File: src/rtl/floo_serial_link_flit_arbiter.sv
// ----------------------------------------------------------------------------
// floo_serial_link_flit_arbiter
//
// Merges the narrow-request (0), narrow-response (1) and wide (2) flit
// channels into one tagged flit stream for the serial-link data-link layer.
// Each channel is gated by a credit counter tracking free slots in the remote
// receive buffer, so a flit is only sent when the far end can store it.
// Channels are served round-robin; the winner is loaded into a single-entry
// output register whenever that register is empty or being drained.
//
// Ports
//   clk_i, rst_ni            clock, synchronous active-low reset
//   narrow_req_*             narrow request channel (valid/ready/data)
//   narrow_rsp_*             narrow response channel (valid/ready/data)
//   wide_*                   wide channel (valid/ready/data)
//   credit_i[2:0]            credit-return pulses, bit c = channel c
//   out_valid_o/out_ready_i  merged flit handshake
//   out_data_o               flit payload, zero-extended to OutWidth
//   out_chan_o               channel tag of out_data_o (0..2)
//   credit_cnt_o[c]          registered credit count of channel c
//   credit_err_o[c]          sticky credit-overflow flag of channel c
// ----------------------------------------------------------------------------

// Per-channel credit counter. Counts free remote slots; a returned credit
// that would push the count past NumCredits is dropped and flagged.
module floo_serial_link_credit_cnt #(
    parameter int unsigned NumCredits = 8,
    parameter int unsigned CntWidth   = 4
) (
    input  logic                clk_i,
    input  logic                rst_ni,
    input  logic                take_i,
    input  logic                credit_i,
    output logic [CntWidth-1:0] cnt_o,
    output logic                err_o
);
    localparam logic [CntWidth-1:0] MaxCnt = CntWidth'(NumCredits);

    logic [CntWidth-1:0] cnt_d, cnt_q;
    logic                err_d, err_q;

    always_comb begin
        cnt_d = cnt_q;
        err_d = err_q;
        // A flit and a credit in the same cycle cancel out.
        if (take_i && !credit_i) begin
            cnt_d = cnt_q - 1'b1;
        end else if (credit_i && !take_i) begin
            if (cnt_q < MaxCnt) begin
                cnt_d = cnt_q + 1'b1;
            end else begin
                err_d = 1'b1;
            end
        end
    end

    always_ff @(posedge clk_i) begin
        if (!rst_ni) begin
            cnt_q <= MaxCnt;
            err_q <= 1'b0;
        end else begin
            cnt_q <= cnt_d;
            err_q <= err_d;
        end
    end

    assign cnt_o = cnt_q;
    assign err_o = err_q;
endmodule

module floo_serial_link_flit_arbiter #(
    parameter int unsigned ReqWidth   = 64,
    parameter int unsigned RspWidth   = 64,
    parameter int unsigned WideWidth  = 576,
    parameter int unsigned NumCredits = 8,
    parameter int unsigned OutWidth   =
        (ReqWidth > RspWidth) ? ((ReqWidth > WideWidth) ? ReqWidth : WideWidth)
                              : ((RspWidth > WideWidth) ? RspWidth : WideWidth),
    parameter int unsigned CntWidth   = $clog2(NumCredits + 1)
) (
    input  logic                         clk_i,
    input  logic                         rst_ni,

    input  logic                         narrow_req_valid_i,
    output logic                         narrow_req_ready_o,
    input  logic [ReqWidth-1:0]          narrow_req_data_i,

    input  logic                         narrow_rsp_valid_i,
    output logic                         narrow_rsp_ready_o,
    input  logic [RspWidth-1:0]          narrow_rsp_data_i,

    input  logic                         wide_valid_i,
    output logic                         wide_ready_o,
    input  logic [WideWidth-1:0]         wide_data_i,

    input  logic [2:0]                   credit_i,

    output logic                         out_valid_o,
    input  logic                         out_ready_i,
    output logic [OutWidth-1:0]          out_data_o,
    output logic [1:0]                   out_chan_o,

    output logic [2:0][CntWidth-1:0]     credit_cnt_o,
    output logic [2:0]                   credit_err_o
);
    localparam int unsigned NumChan = 3;

    // Successor in the 0 -> 1 -> 2 -> 0 rotation.
    function automatic logic [1:0] next_chan(input logic [1:0] c);
        return (c == 2'd2) ? 2'd0 : c + 2'd1;
    endfunction

    logic [NumChan-1:0]               valid;
    logic [NumChan-1:0]               elig;
    logic [NumChan-1:0]               take;
    logic [NumChan-1:0][CntWidth-1:0] cnt;
    logic [NumChan-1:0]               err;

    logic [1:0]          ptr_d, ptr_q;
    logic [1:0]          cand;
    logic [1:0]          gnt_idx;
    logic                gnt_any;
    logic                load;
    logic [OutWidth-1:0] gnt_data;

    logic                out_valid_d, out_valid_q;
    logic [OutWidth-1:0] out_data_d, out_data_q;
    logic [1:0]          out_chan_d, out_chan_q;

    assign valid = {wide_valid_i, narrow_rsp_valid_i, narrow_req_valid_i};

    // Credit counters, one per channel.
    for (genvar c = 0; c < NumChan; c++) begin : g_cnt
        assign elig[c] = valid[c] && (cnt[c] != '0);

        floo_serial_link_credit_cnt #(
            .NumCredits (NumCredits),
            .CntWidth   (CntWidth)
        ) i_cnt (
            .clk_i    (clk_i),
            .rst_ni   (rst_ni),
            .take_i   (take[c]),
            .credit_i (credit_i[c]),
            .cnt_o    (cnt[c]),
            .err_o    (err[c])
        );
    end

    // Round-robin search starting at ptr_q.
    always_comb begin
        gnt_any = 1'b0;
        gnt_idx = ptr_q;
        cand    = ptr_q;
        for (int k = 0; k < NumChan; k++) begin
            if (!gnt_any && elig[cand]) begin
                gnt_any = 1'b1;
                gnt_idx = cand;
            end
            cand = next_chan(cand);
        end
    end

    // Load when the output register is empty or draining this cycle. Gating
    // with rst_ni keeps every ready low while reset is asserted.
    assign load = rst_ni && gnt_any && (!out_valid_q || out_ready_i);

    always_comb begin
        take = '0;
        if (load) begin
            take[gnt_idx] = 1'b1;
        end
    end

    assign narrow_req_ready_o = take[0];
    assign narrow_rsp_ready_o = take[1];
    assign wide_ready_o       = take[2];

    always_comb begin
        unique case (gnt_idx)
            2'd0:    gnt_data = OutWidth'(narrow_req_data_i);
            2'd1:    gnt_data = OutWidth'(narrow_rsp_data_i);
            default: gnt_data = OutWidth'(wide_data_i);
        endcase
    end

    always_comb begin
        ptr_d       = ptr_q;
        out_valid_d = out_valid_q;
        out_data_d  = out_data_q;
        out_chan_d  = out_chan_q;
        if (load) begin
            ptr_d       = next_chan(gnt_idx);
            out_valid_d = 1'b1;
            out_data_d  = gnt_data;
            out_chan_d  = gnt_idx;
        end else if (out_ready_i) begin
            // Payload and tag keep their last values once drained.
            out_valid_d = 1'b0;
        end
    end

    always_ff @(posedge clk_i) begin
        if (!rst_ni) begin
            ptr_q       <= 2'd0;
            out_valid_q <= 1'b0;
            out_data_q  <= '0;
            out_chan_q  <= 2'd0;
        end else begin
            ptr_q       <= ptr_d;
            out_valid_q <= out_valid_d;
            out_data_q  <= out_data_d;
            out_chan_q  <= out_chan_d;
        end
    end

    assign out_valid_o  = out_valid_q;
    assign out_data_o   = out_data_q;
    assign out_chan_o   = out_chan_q;
    assign credit_cnt_o = cnt;
    assign credit_err_o = err;
endmodule

File: config.mk
export PLATFORM = asap7
export DESIGN_NAME = floo_serial_link_flit_arbiter
export DESIGN_NICKNAME = d
export VERILOG_FILES = /design/src/rtl/floo_serial_link_flit_arbiter.sv
export SDC_FILE = /design/constraint.sdc
export NUM_CORES = 1
export LEC_CHECK = 0
export BUFFER_PORTS_ARGS = -buffer_cell BUFx4_ASAP7_75t_R
export CORE_AREA = 1 1 43.3 43.5
export CORNER = WC
export CTS_BUF_LIST = BUFx8_ASAP7_75t_R
export DETAILED_ROUTE_END_ITERATION = 16
export DIE_AREA = 0 0 44.3 44.5
export GPL_TIMING_DRIVEN = 0
export PLACE_DENSITY = 0.51
export SLEW_MARGIN = 0
export SYNTH_ARGS = -nofsm -noshare
export SYNTH_HDL_FRONTEND = slang
export SYNTH_SLANG_ARGS = --single-unit
File: constraint.sdc
# times in ps, capacitances in fF
create_clock -name clk_i -period 598 [get_ports clk_i]
set_input_delay 29.9 -clock clk_i [delete_from_list [all_inputs] [get_ports clk_i]]
set_output_delay 29.9 -clock clk_i [all_outputs]
set_load 2 [all_outputs]
==> key figures, run 1 <==
Timing
  • Setup violators final: 0
  • Count of pins over their slew limit: 0
  • Tcrit/Tclk final: 97.99%
  • Fmax: 1.707 GHz
  • Setup TNS: 0 ps
  • Clk_skew: 12.15 ps
  • Slew headroom: 56.50%
  • Minimum clock period: 586.0 ps
  • Worst slew pin tran: 139.2 ps
  • Hold Fails Final Rpt: 0

Logic synthesis
  • Synth area leader: DFFHQNx1
  • Synth warn: 1
  • #FFs+latches synth: 596
  • Mapped Area: 371.2 sq um
  • Post-synthesis cell count: 2755
  • Mapped Nets: 3471
  • Top cell type's share of synthesized area: 46.82%
  • Sequential share of the synthesized area: 46.82%
  • Average cell area after synthesis: 0.1347 sq um
  • Post-synthesis cell type count: 38
  • Top post-synthesis cells by area: DFFHQNx1 47%, AO22x1 16%, AND2x2 11%, INVx1 7.2%, BUFx2 3.6%

Die
  • Die width: 44.30 um
  • Die Span Y: 44.50 um
  • # IOs: 1310
  • Initial Util: 20.73%
  • Placeable Area: 1790 sq um
  • Die area: 1971 sq um
  • Std-Cell Rows: 157

Worst hold path
  • Worst hold start: wide_data_i[243]
  • Hold Crit Class: primary input to flop

Pwr
  • Tot Pwr: 2.467 mW
  • IR Drop Worst-Case VDD: 1.873 mV
  • LEAKAGE: 10330 nW
  • P per Cell Area: 3658 nW/um^2

CTS
  • H-tree depth: 3
  • Clock Sinks: 596
  • CTS root buffer: BUFx8
  • Clock Latency Late Sink: 145 ps
  • Register clock-pin slew on the reported worst setup and hold paths: 21 ps
  • CTS tree: done
  • Clock buffer depth: 3
  • Num CTS Buffers: 83

Routing
  • M3 wire len: 7972 um
  • Mean number of vias per cell: 6.403
  • Wirelength per Cell: 2.973 um
  • M2 Wirelength: 6674 um
  • Antenna-violating nets left: 0
  • Initial DRT Pass Iterations: 5
  • Routed via count: 41.48k
  • Drt initial violations: 551
  • Routed M4 length: 2884 um
  • Drt total wl: 19260 um
  • Drc violations: 0

Cells and area
  • Commonest non-fill, non-tap cell in the layout: BUFx2
  • P&R area growth vs syn: 81.67%
  • Register area: 173.8 sq um
  • Most frequent cells in the layout: 2048 x BUFx2, 1309 x BUFx4, 637 x INVx1, 596 x DFFHQNx1, 477 x AND2x2
  • Share of cells above drive strength 1: 69.91%
  • Area of the multi-input gates: 151.2 sq um
  • Fillers: 8319
  • Final nets: 6738
  • Post-layout instance area: 674.3 sq um
  • ANT cells: 0

Critical path
  • CP Launch Type: flop
  • Setup crit start: g_cnt[1].i_cnt.cnt_o[2]$_SDFFE_PN0P_
  • R2r startpoint: g_cnt[1].i_cnt.cnt_o[2]$_SDFFE_PN0P_
  • WS Path Type: flop to flop
  • Max FO, Critical Path: 10
  • CP Capture Type: flop
  • CP arrival: 721 ps
  • Largest stage delay, worst path: 90 ps
  • Slowest cell on crit path: DFFHQNx1
  • Crit path top cell by count: BUFx2
  • Critical path, cell by cell: AND4x2 -> BUFx2 -> NOR2x2 -> AO21x1 -> AO21x1 -> BUFx2 -> BUFx2 -> AO222x2 -> OA21x2
  • Required @ worst endpoint: 733 ps

Global route
  • First-pass GRT wire length: 24610 um
  • Vias in the first global route: 33.68k
  • Total GRT Usage: 10.81%
  • Total grt overflow: 0
  • Pin count of the biggest net entering global routing: 29

Place
  • Port Buffer Count: 1308
  • RePlAce Congestion: 0.6250
  • HPWL Detailed: 15000 um
  • DP Area: 516.1 sq um

Status
  • Status: complete, no violations

Run
  • Max Cap Viol: 0
[cells by family after synthesis]
group,synth area share (%)
AND/OR/NAND/NOR,14.32
XOR/XNOR,0.08642
flip-flops,46.82
buffers and inverters,12.47
adder cells (fa/ha/maj),0.1650
AO/OA/AOI/OAI,26.13
[report_power, final]
group	switching, mW	leakage, nW	internal [mW]	total, mW
clock network	0.375	359	0.450	0.825
logic	0.249	8420	0.384	0.641
registers	0.0104	1550	0.988	1.00
total	0.634	10300	1.82	2.47
[cell usage after synthesis, drive strengths merged]
cell type  instances
AO21              73
OA22               1
BUF              221
OR3                8
OR2                3
OR5                2
NAND3              1
NOR2               7
OA211              3
OA33               1
OA21              71
OAI21              9
AO32               3
OAI22              2
AND4               5
AND3               5
DFFHQN           596
AO22             513
INV              610
AOI21              7
AO221              3
FA                 3
AOI211             3
AO222             64
OR4                2
NAND2             10
XNOR2              2
AND2             527
[worst paths after layout]
kind	to	depth (start not counted)	slack, ps
setup / recovery	out_data_o[31]$_SDFFE_PN0P_	9	12
hold / removal	out_data_o[243]$_SDFFE_PN0P_	5	14
setup reg to reg	out_data_o[31]$_SDFFE_PN0P_	9	12
hold reg to reg	g_cnt[2].i_cnt.err_o$_SDFFE_PN0P_	1	79
[layer usage]
layer / up-vias / global-route usage [%]
M1: 15540 / -
M2: 21580 / 21.54
M3: 3281 / 17.86
M4: 1065 / 7.722
M5: 18 / 7.163
M6: 2 / 0
M7: - / 0
[worst max-delay path: cells and delay by family (launching register included)]
family	cells	cell delay, ps
flip-flops	1	90
AO/OA/AOI/OAI	4	195
AND/OR/NAND/NOR	2	97
buffers and inverters	3	184
[per-stage QoR]
step	setup slack, ps	hold slack [ps]	instances	utilization [%]
global placement	-58.38	79.31	4456	28.83
detailed placement	-56.11	79.26	4456	28.83
finish	12.00	13.63	6479	37.67
floorplan	47.09	60.03	2755	-
CTS	-2.312	-57.37	5552	33.83
global route	-3.115	-0.3526	6479	37.67
[timing repair]
action | in CTS | in global routing
pin swaps | 5 | 2
setup endpoints to repair | 148 | 510
gates cloned | 0 | 2
hold buffers | 927 | 917
endpoints found under the hold margin | 590 | 519
gates resized for setup | 6 | 20
setup buffers | 22 | 8
[final cells by class]
| class | count | area share [%] |
|---|---|---|
| Timing Repair Buffer | 3184 | 40.13 |
| Clock buffer | 98 | 2.543 |
| Clock inverter | 51 | 0.4714 |
| Multi-Input combinational cell | 1328 | 22.42 |
| Tap cell | 393 | 1.700 |
| Buffer | 219 | 2.990 |
| Sequential cell | 596 | 25.77 |
| Inverter | 610 | 3.970 |
[state kept, by name (all words and copies together), names as in the netlist]
name / count
out_valid_o: 1
ptr_q: 2
g_cnt.i_cnt.cnt_o: 12
out_chan_o: 2
out_data_o: 576
g_cnt.i_cnt.err_o: 3
Note: power is estimated with default switching activity, not from simulation.
==> run 2, diff against run 1 <==
--- a/config.mk
+++ b/config.mk
@@ -12,6 +12,7 @@
 export DETAILED_ROUTE_END_ITERATION = 16
 export DIE_AREA = 0 0 44.3 44.5
 export GPL_TIMING_DRIVEN = 0
+export HOLD_SLACK_MARGIN = 2.0
 export PLACE_DENSITY = 0.51
 export SLEW_MARGIN = 0
 export SYNTH_ARGS = -nofsm -noshare
==> constraint.sdc (replaced) <==
# times in ps, capacitances in fF
create_clock -name clk_i -period 725 [get_ports clk_i]
set_input_delay 36.25 -clock clk_i [delete_from_list [all_inputs] [get_ports clk_i]]
set_output_delay 36.25 -clock clk_i [all_outputs]
set_load 2 [all_outputs]
==> run 2 against run 1 <==
  * Cell area shrank 3.1%
  * Via count is 3.5% lower
  * Count of clock-buffer cells in the layout unchanged
  * Non-clock buffer count down 271
  * Hold slack improved by 5.0 ps
  * Wire length shrank 2.1%
  * Combinational power decreased by 19%
  * Global-route usage up 0.077 points
  * Worst setup slack better by 41 ps
  * Largest cell class unchanged
==> key figures, run 2 (same netlist as run 1, synthesis figures left out) <==
Status
  • Status: complete, no violations (unchanged)

Place
  • Dpl ws: 64.54 ps (was -56.11 ps)
  • RePlAce Congestion: 0.6250 (unchanged)
  • Port Buffer Count: 1308 (unchanged)
  • DP Area: 516.1 sq um (unchanged)
  • HPWL Detailed: 15000 um (unchanged)

Critical path
  • Required @ worst endpoint: 689 ps (was 733 ps)
  • WS Path Type: flop to output port (was flop to flop)
  • Crit path top cell by count: BUFx6f (was BUFx2)
  • CP Capture Type: output port (was flop)
  • Family with the most delay on the worst path: buffers and inverters (was compound AO/OA/AOI/OAI gates)
  • Largest stage delay, worst path: 101 ps (was 90 ps)
  • Max FO, Critical Path: 10 (unchanged)
  • CP Launch Type: flop (unchanged)
  • Slowest cell on crit path: DFFHQNx1 (unchanged)
  • Crit path buffers/inverters: 6 (was 3)
  • Critical path, cell by cell: AND4x1 -> BUFx6f -> AOI211x1 -> NAND3x1 -> INVx2 -> BUFx6f -> BUFx6f -> BUFx4f -> BUFx4 (was AND4x2 -> BUFx2 -> NOR2x2 -> AO21x1 -> AO21x1 -> BUFx2 -> BUFx2 -> AO222x2 -> OA21x2)
  • CP arrival: 636 ps (was 721 ps)

Routing
  • Wirelength per Cell: 3.039 um (was 2.973 um)
  • Drt initial violations: 491 (was 551)
  • Routed via count: 40.02k (was 41.48k)
  • Initial DRT Pass Iterations: 4 (was 5)
  • Mean number of vias per cell: 6.446 (was 6.403)
  • Drc violations: 0 (unchanged)
  • Antenna-violating nets left: 0 (unchanged)
  • Drt total wl: 18860 um (was 19260 um)

Global route
  • First-pass GRT wire length: 24720 um (was 24610 um)
  • Vias in the first global route: 33.76k (was 33.68k)
  • Total grt overflow: 0 (unchanged)
  • Pin count of the biggest net entering global routing: 13 (was 29)
  • Total GRT Usage: 10.89% (was 10.81%)

Cells and area
  • P&R area growth vs syn: 76.02% (was 81.67%)
  • Most frequent cells in the layout: 1787 x BUFx2, 1308 x BUFx4, 639 x INVx1, 596 x DFFHQNx1, 477 x AND2x2 (was 2048 x BUFx2, 1309 x BUFx4, 637 x INVx1, 596 x DFFHQNx1, 477 x AND2x2)
  • ANT cells: 0 (unchanged)
  • Commonest non-fill, non-tap cell in the layout: BUFx2 (unchanged)
  • Post-layout instance area: 653.3 sq um (was 674.3 sq um)
  • Final nets: 6467 (was 6738)
  • Share of cells above drive strength 1: 68.41% (was 69.91%)
  • Max reg flops: 576 (unchanged)

Pwr
  • IR Drop Worst-Case VDD: 1.559 mV (was 1.873 mV)
  • P per Cell Area: 3098 nW/um^2 (was 3658 nW/um^2)
  • LEAKAGE: 10340 nW (was 10330 nW)

Die
  • Std-Cell Rows: 157 (unchanged)
  • # IOs: 1310 (unchanged)
  • Die Span Y: 44.50 um (unchanged)
  • Placeable Area: 1790 sq um (unchanged)
  • Die area: 1971 sq um (unchanged)
  • Initial Util: 20.73% (unchanged)
  • Die width: 44.30 um (unchanged)

CTS
  • CTS tree: done (unchanged)
  • Num CTS Buffers: 83 (unchanged)
  • Clock buffer depth: 3 (unchanged)
  • CTS root buffer: BUFx8 (unchanged)
  • Clock Sinks: 596 (unchanged)
  • Register clock-pin slew on the reported worst setup and hold paths: 22 ps (was 21 ps)
  • Clock Latency Late Sink: 146 ps (was 145 ps)
  • H-tree depth: 3 (unchanged)

Timing
  • RSZ-0062 raised after global routing: false
  • Setup TNS: 0 ps (unchanged)
  • Setup violators final: 0 (unchanged)
  • Final hold slack: 18.62 ps (was 13.63 ps)
  • Count of pins over their slew limit: 0 (unchanged)
  • Slew headroom: 56.49% (was 56.50%)
  • Minimum clock period: 671.9 ps
  • Worst slew pin tran: 139.2 ps (about the same)
  • Fmax: 1.488 GHz
  • Clk_skew: 12.31 ps (was 12.15 ps)
  • Tcrit/Tclk final: 92.67%
  • Hold Fails Final Rpt: 0 (unchanged)
  • Final worst slack: 53.12 ps (was 12.00 ps)

Worst hold path
  • Hold Crit Class: primary input to flop (unchanged)

Run
  • Max Cap Viol: 0 (unchanged)
## run 2: changes by cell type in the layout (fill, tap and decap cells not counted), moves of 3 or more
cell     previous run  this run
BUFx3              16        12
BUFx2            2048      1787
BUFx12f            19        13
BUFx6f              7        10
## run 2: where the power goes
part / switching (mW) / total [mW] / internal, mW
combinational: 0.199 / 0.518 / 0.310
clock: 0.309 / 0.681 / 0.372
sequential: 0.00912 / 0.826 / 0.815
## run 2: area by class of cell
class	instances	area (sq um)
Buffer	221	19.57
Clock buffer	98	17.15
Clock inverter	51	3.178
Fill cell	8684	1137
Inverter	610	26.74
Multi-Input combinational cell	1328	151.1
Sequential cell	596	173.8
Tap cell	393	11.46
Timing Repair Buffer	2911	250.4
## run 2: timing repair
item                                    in CTS  in global routing
gates resized for setup                      0                  1
hold buffers                               923                674
setup buffers                                1                  5
endpoints found under the setup margin       1                  1
pin swaps                                    1                  0
hold endpoints to repair                   590                268
## run 2: worst paths after layout
check                                                           from                                 to  slack [ps]  depth (start not counted)
worst max-delay path            g_cnt[2].i_cnt.cnt_o[2]$_SDFFE_PN0P_                       wide_ready_o          53                          9
worst max register to register  g_cnt[1].i_cnt.cnt_o[0]$_SDFFE_PN0P_        out_data_o[30]$_SDFFE_PN0P_          86                         10
worst min-delay path                                wide_data_i[156]       out_data_o[156]$_SDFFE_PN0P_          19                          5
worst min register to register     g_cnt[2].i_cnt.err_o$_SDFFE_PN0P_  g_cnt[2].i_cnt.err_o$_SDFFE_PN0P_          79                          1
## run 2: stage by stage
step | total power, mW | cells | utilization (%)
floorplan | 1.045 | 2755 | -
CTS | 1.963 | 5529 | 33.73
global route | 2.086 | 6208 | 36.50
finish | 2.024 | 6208 | 36.50
global placement | 1.233 | 4456 | 28.83
detailed placement | 1.232 | 4456 | 28.83
## run 2: worst register-to-register path, stage by stage, from the launching register on
cell and delay (ps):
DFFHQNx1 108, AND4x2 90, NOR2x1 47, AO21x1 41, AO21x1 31, BUFx2 55
BUFx2 83, AO222x2 80, BUFx2 34, OA21x2 36, BUFx2 28
## run 2: metal layers
layer | wire length [um] | vias to the layer above | GRT usage, % | part of all wire, %
M7 | 0 | - | 0 | 0
M3 | 7568 | 2987 | 17.78 | 40
M6 | 2 | 0 | 0 | 0.011
M1 | - | 15000 | - | -
M4 | 2978 | 1059 | 8.075 | 16
M5 | 1874 | 16 | 7.558 | 9.9
M2 | 6440 | 20960 | 21.36 | 34
==> run 3, diff against run 2 <==
--- a/config.mk
+++ b/config.mk
@@ -11,7 +11,6 @@
 export CTS_BUF_LIST = BUFx8_ASAP7_75t_R
 export DETAILED_ROUTE_END_ITERATION = 16
 export DIE_AREA = 0 0 44.3 44.5
-export GPL_TIMING_DRIVEN = 0
 export HOLD_SLACK_MARGIN = 2.0
 export PLACE_DENSITY = 0.51
 export SLEW_MARGIN = 0
==> run 3 against run 2 <==
  * Sequential share of layout area increased by 0.56 points
  * Largest power group unchanged
  * Clock power increased by 0.7%
  * Worst setup slack improved by 2.6 ps
  * Critical path depth unchanged
  * Non-clock buffer count decreased by 159
==> key figures, run 3 (same netlist as run 1, synthesis figures left out) <==
Critical path
  • Family with the most delay on the worst path: simple AND/OR/NAND/NOR gates (was buffers and inverters)
  • Setup crit start: g_cnt[2].i_cnt.cnt_o[1]$_SDFFE_PN0P_ (was g_cnt[2].i_cnt.cnt_o[2]$_SDFFE_PN0P_)
  • CP arrival: 789 ps (was 636 ps)
  • Critical path, cell by cell: AND4x1 -> AOI211x1 -> OR3x1 -> NAND2x2 -> BUFx5 -> BUFx5 -> AO22x1 -> BUFx2 -> AND2x2 (was AND4x1 -> BUFx6f -> AOI211x1 -> NAND3x1 -> INVx2 -> BUFx6f -> BUFx6f -> BUFx4f -> BUFx4)
  • CP Launch Type: flop (unchanged)
  • R2r startpoint: g_cnt[2].i_cnt.cnt_o[1]$_SDFFE_PN0P_ (was g_cnt[1].i_cnt.cnt_o[0]$_SDFFE_PN0P_)
  • Crit path top cell by count: BUFx5 (was BUFx6f)
  • Largest stage delay, worst path: 107 ps (was 101 ps)
  • WS Path Type: flop to flop (was flop to output port)
  • Max FO, Critical Path: 61 (was 10)
  • Crit path buffers/inverters: 3 (was 6)
  • Required @ worst endpoint: 845 ps (was 689 ps)
  • CP Capture Type: flop (was output port)
  • Slowest cell on crit path: DFFHQNx1 (unchanged)

Die
  • Initial Util: 20.73% (unchanged)
  • Die width: 44.30 um (unchanged)
  • Die Span Y: 44.50 um (unchanged)
  • Std-Cell Rows: 157 (unchanged)
  • # IOs: 1310 (unchanged)
  • Placeable Area: 1790 sq um (unchanged)
  • Die area: 1971 sq um (unchanged)

Cells and area
  • Share of cells above drive strength 1: 67.67% (was 68.41%)
  • ANT cells: 0 (unchanged)
  • Commonest non-fill, non-tap cell in the layout: BUFx2 (unchanged)
  • Final core occ: 35.74% (was 36.50%)
  • P&R area growth vs syn: 72.38% (was 76.02%)
  • Most frequent cells in the layout: 1634 x BUFx2, 1308 x BUFx4, 634 x INVx1, 596 x DFFHQNx1, 477 x AND2x2 (was 1787 x BUFx2, 1308 x BUFx4, 639 x INVx1, 596 x DFFHQNx1, 477 x AND2x2)
  • Post-layout instance area: 639.8 sq um (was 653.3 sq um)
  • Max reg flops: 576 (unchanged)
  • Final nets: 6310 (was 6467)

Place
  • Port Buffer Count: 1309 (was 1308)
  • DP Area: 501.0 sq um (was 516.1 sq um)
  • Dpl ws: 100.2 ps (was 64.54 ps)
  • RePlAce Congestion: 0.6021 (was 0.6250)
  • HPWL Detailed: 13000 um (was 15000 um)

Timing
  • RSZ-0062 raised after global routing: false (unchanged)
  • Setup violators final: 0 (unchanged)
  • Fmax: 1.494 GHz (was 1.488 GHz)
  • Clk_skew: 9.172 ps (was 12.31 ps)
  • Hold Fails Final Rpt: 0 (unchanged)
  • Count of pins over their slew limit: 0 (unchanged)
  • Slew headroom: 20.89% (was 56.49%)
  • Setup TNS: 0 ps (unchanged)
  • Tcrit/Tclk final: 92.31% (was 92.67%)
  • Worst slew pin tran: 253.2 ps (was 139.2 ps)
  • Final worst slack: 55.74 ps (was 53.12 ps)
  • Minimum clock period: 669.3 ps (was 671.9 ps)

Global route
  • First-pass GRT wire length: 23120 um (was 24720 um)
  • Total grt overflow: 0 (unchanged)
  • Pin count of the biggest net entering global routing: 103 (was 13)
  • Vias in the first global route: 32.70k (was 33.76k)
  • Total GRT Usage: 10.04% (was 10.89%)

Routing
  • Wirelength per Cell: 2.893 um (was 3.039 um)
  • Drt total wl: 17490 um (was 18860 um)
  • Initial DRT Pass Iterations: 4 (unchanged)
  • M2 Wirelength: 6025 um (was 6440 um)
  • Drt initial violations: 423 (was 491)
  • Top sig layer: M7 (was M6)
  • Routed via count: 38.90k (was 40.02k)
  • Routed M4 length: 2517 um (was 2978 um)
  • M3 wire len: 7057 um (was 7568 um)
  • Mean number of vias per cell: 6.432 (was 6.446)
  • Antenna-violating nets left: 0 (unchanged)
  • Drc violations: 0 (unchanged)

Pwr
  • Tot Pwr: 1.999 mW (was 2.024 mW)
  • IR Drop Worst-Case VDD: 1.470 mV (was 1.559 mV)
  • LEAKAGE: 10120 nW (was 10340 nW)
  • P per Cell Area: 3125 nW/um^2 (was 3098 nW/um^2)

Run
  • Max Cap Viol: 0 (unchanged)

Worst hold path
  • Worst hold start: wide_data_i[145] (was wide_data_i[156])
  • Hold Crit Class: primary input to flop (unchanged)

CTS
  • H-tree depth: 3 (unchanged)
  • Clock buffer depth: 3 (unchanged)
  • CTS tree: done (unchanged)
  • Clock Sinks: 596 (unchanged)
  • Post-CTS setup buffer count: 0 (was 1)
  • Clock Latency Late Sink: 143 ps (was 146 ps)
  • Num CTS Buffers: 84 (was 83)
  • Register clock-pin slew on the reported worst setup and hold paths: 23 ps (was 22 ps)
  • CTS root buffer: BUFx8 (unchanged)

Status
  • Status: complete, no violations (unchanged)
## run 3: cell types whose count changed in the layout (fill, tap and decap cells not counted), moves of 3 or more
cell / previous run / this run
INVx6: 3 / 0
BUFx12f: 13 / 0
INVx4: 3 / 7
BUFx2: 1787 / 1634
INVx1: 639 / 634
BUFx5: 0 / 12
## run 3: path summary, 6_finish.rpt
path,slack [ps],cells past startpoint,to
setup / recovery,56,9,out_data_o[453]$_SDFFE_PN0P_
hold reg to reg,103,2,g_cnt[1].i_cnt.err_o$_SDFFE_PN0P_
setup reg to reg,56,9,out_data_o[453]$_SDFFE_PN0P_
hold / removal,18,5,out_data_o[145]$_SDFFE_PN0P_
## run 3: cell type report
class                      count  area, sq um
clock buffer                 100        17.50
clock inverter                47        2.639
fill                        8616         1150
inverter                     610        26.81
multi-input combinational   1328        151.3
sequential                   596        173.8
tap                          393        11.46
timing repair buffer        2973        256.3
timing repair inverter         1      0.08748
## run 3: where the power goes
group | switching [mW] | leakage, nW | internal [mW] | total, mW
Clock | 0.310 | 361 | 0.376 | 0.686
Combinational | 0.185 | 8210 | 0.294 | 0.487
Sequential | 0.00936 | 1550 | 0.815 | 0.826
Total | 0.504 | 10100 | 1.49 | 2.00
## run 3: what timing repair did
action,in CTS,in global routing
hold buffers,886,740
endpoints found under the hold margin,593,286
gates resized for setup,3,0
setup endpoints to repair,1,0
## run 3: worst min-delay path: stages
cell	delay (ps)
BUFx2	23
BUFx4	38
BUFx2	30
AO22x1	30
AND2x2	28
## run 3: routing by layer
layer  GRT usage, %  up-vias
M4            6.587     1021
M7                0        -
M1                -    14680
M5            7.542       12
M2            20.04    20390
M6                0        4
M3            16.33     2796
## run 3: metrics by stage
| stage | std cells | hold slack (ps) |
|---|---|---|
| after floorplan | 2755 | 66.38 |
| after global placement | 4275 | 80.80 |
| after detailed placement | 4275 | 82.41 |
| after CTS | 5308 | -53.76 |
| after global routing | 6048 | 0.5618 |
| final | 6048 | 18.19 |
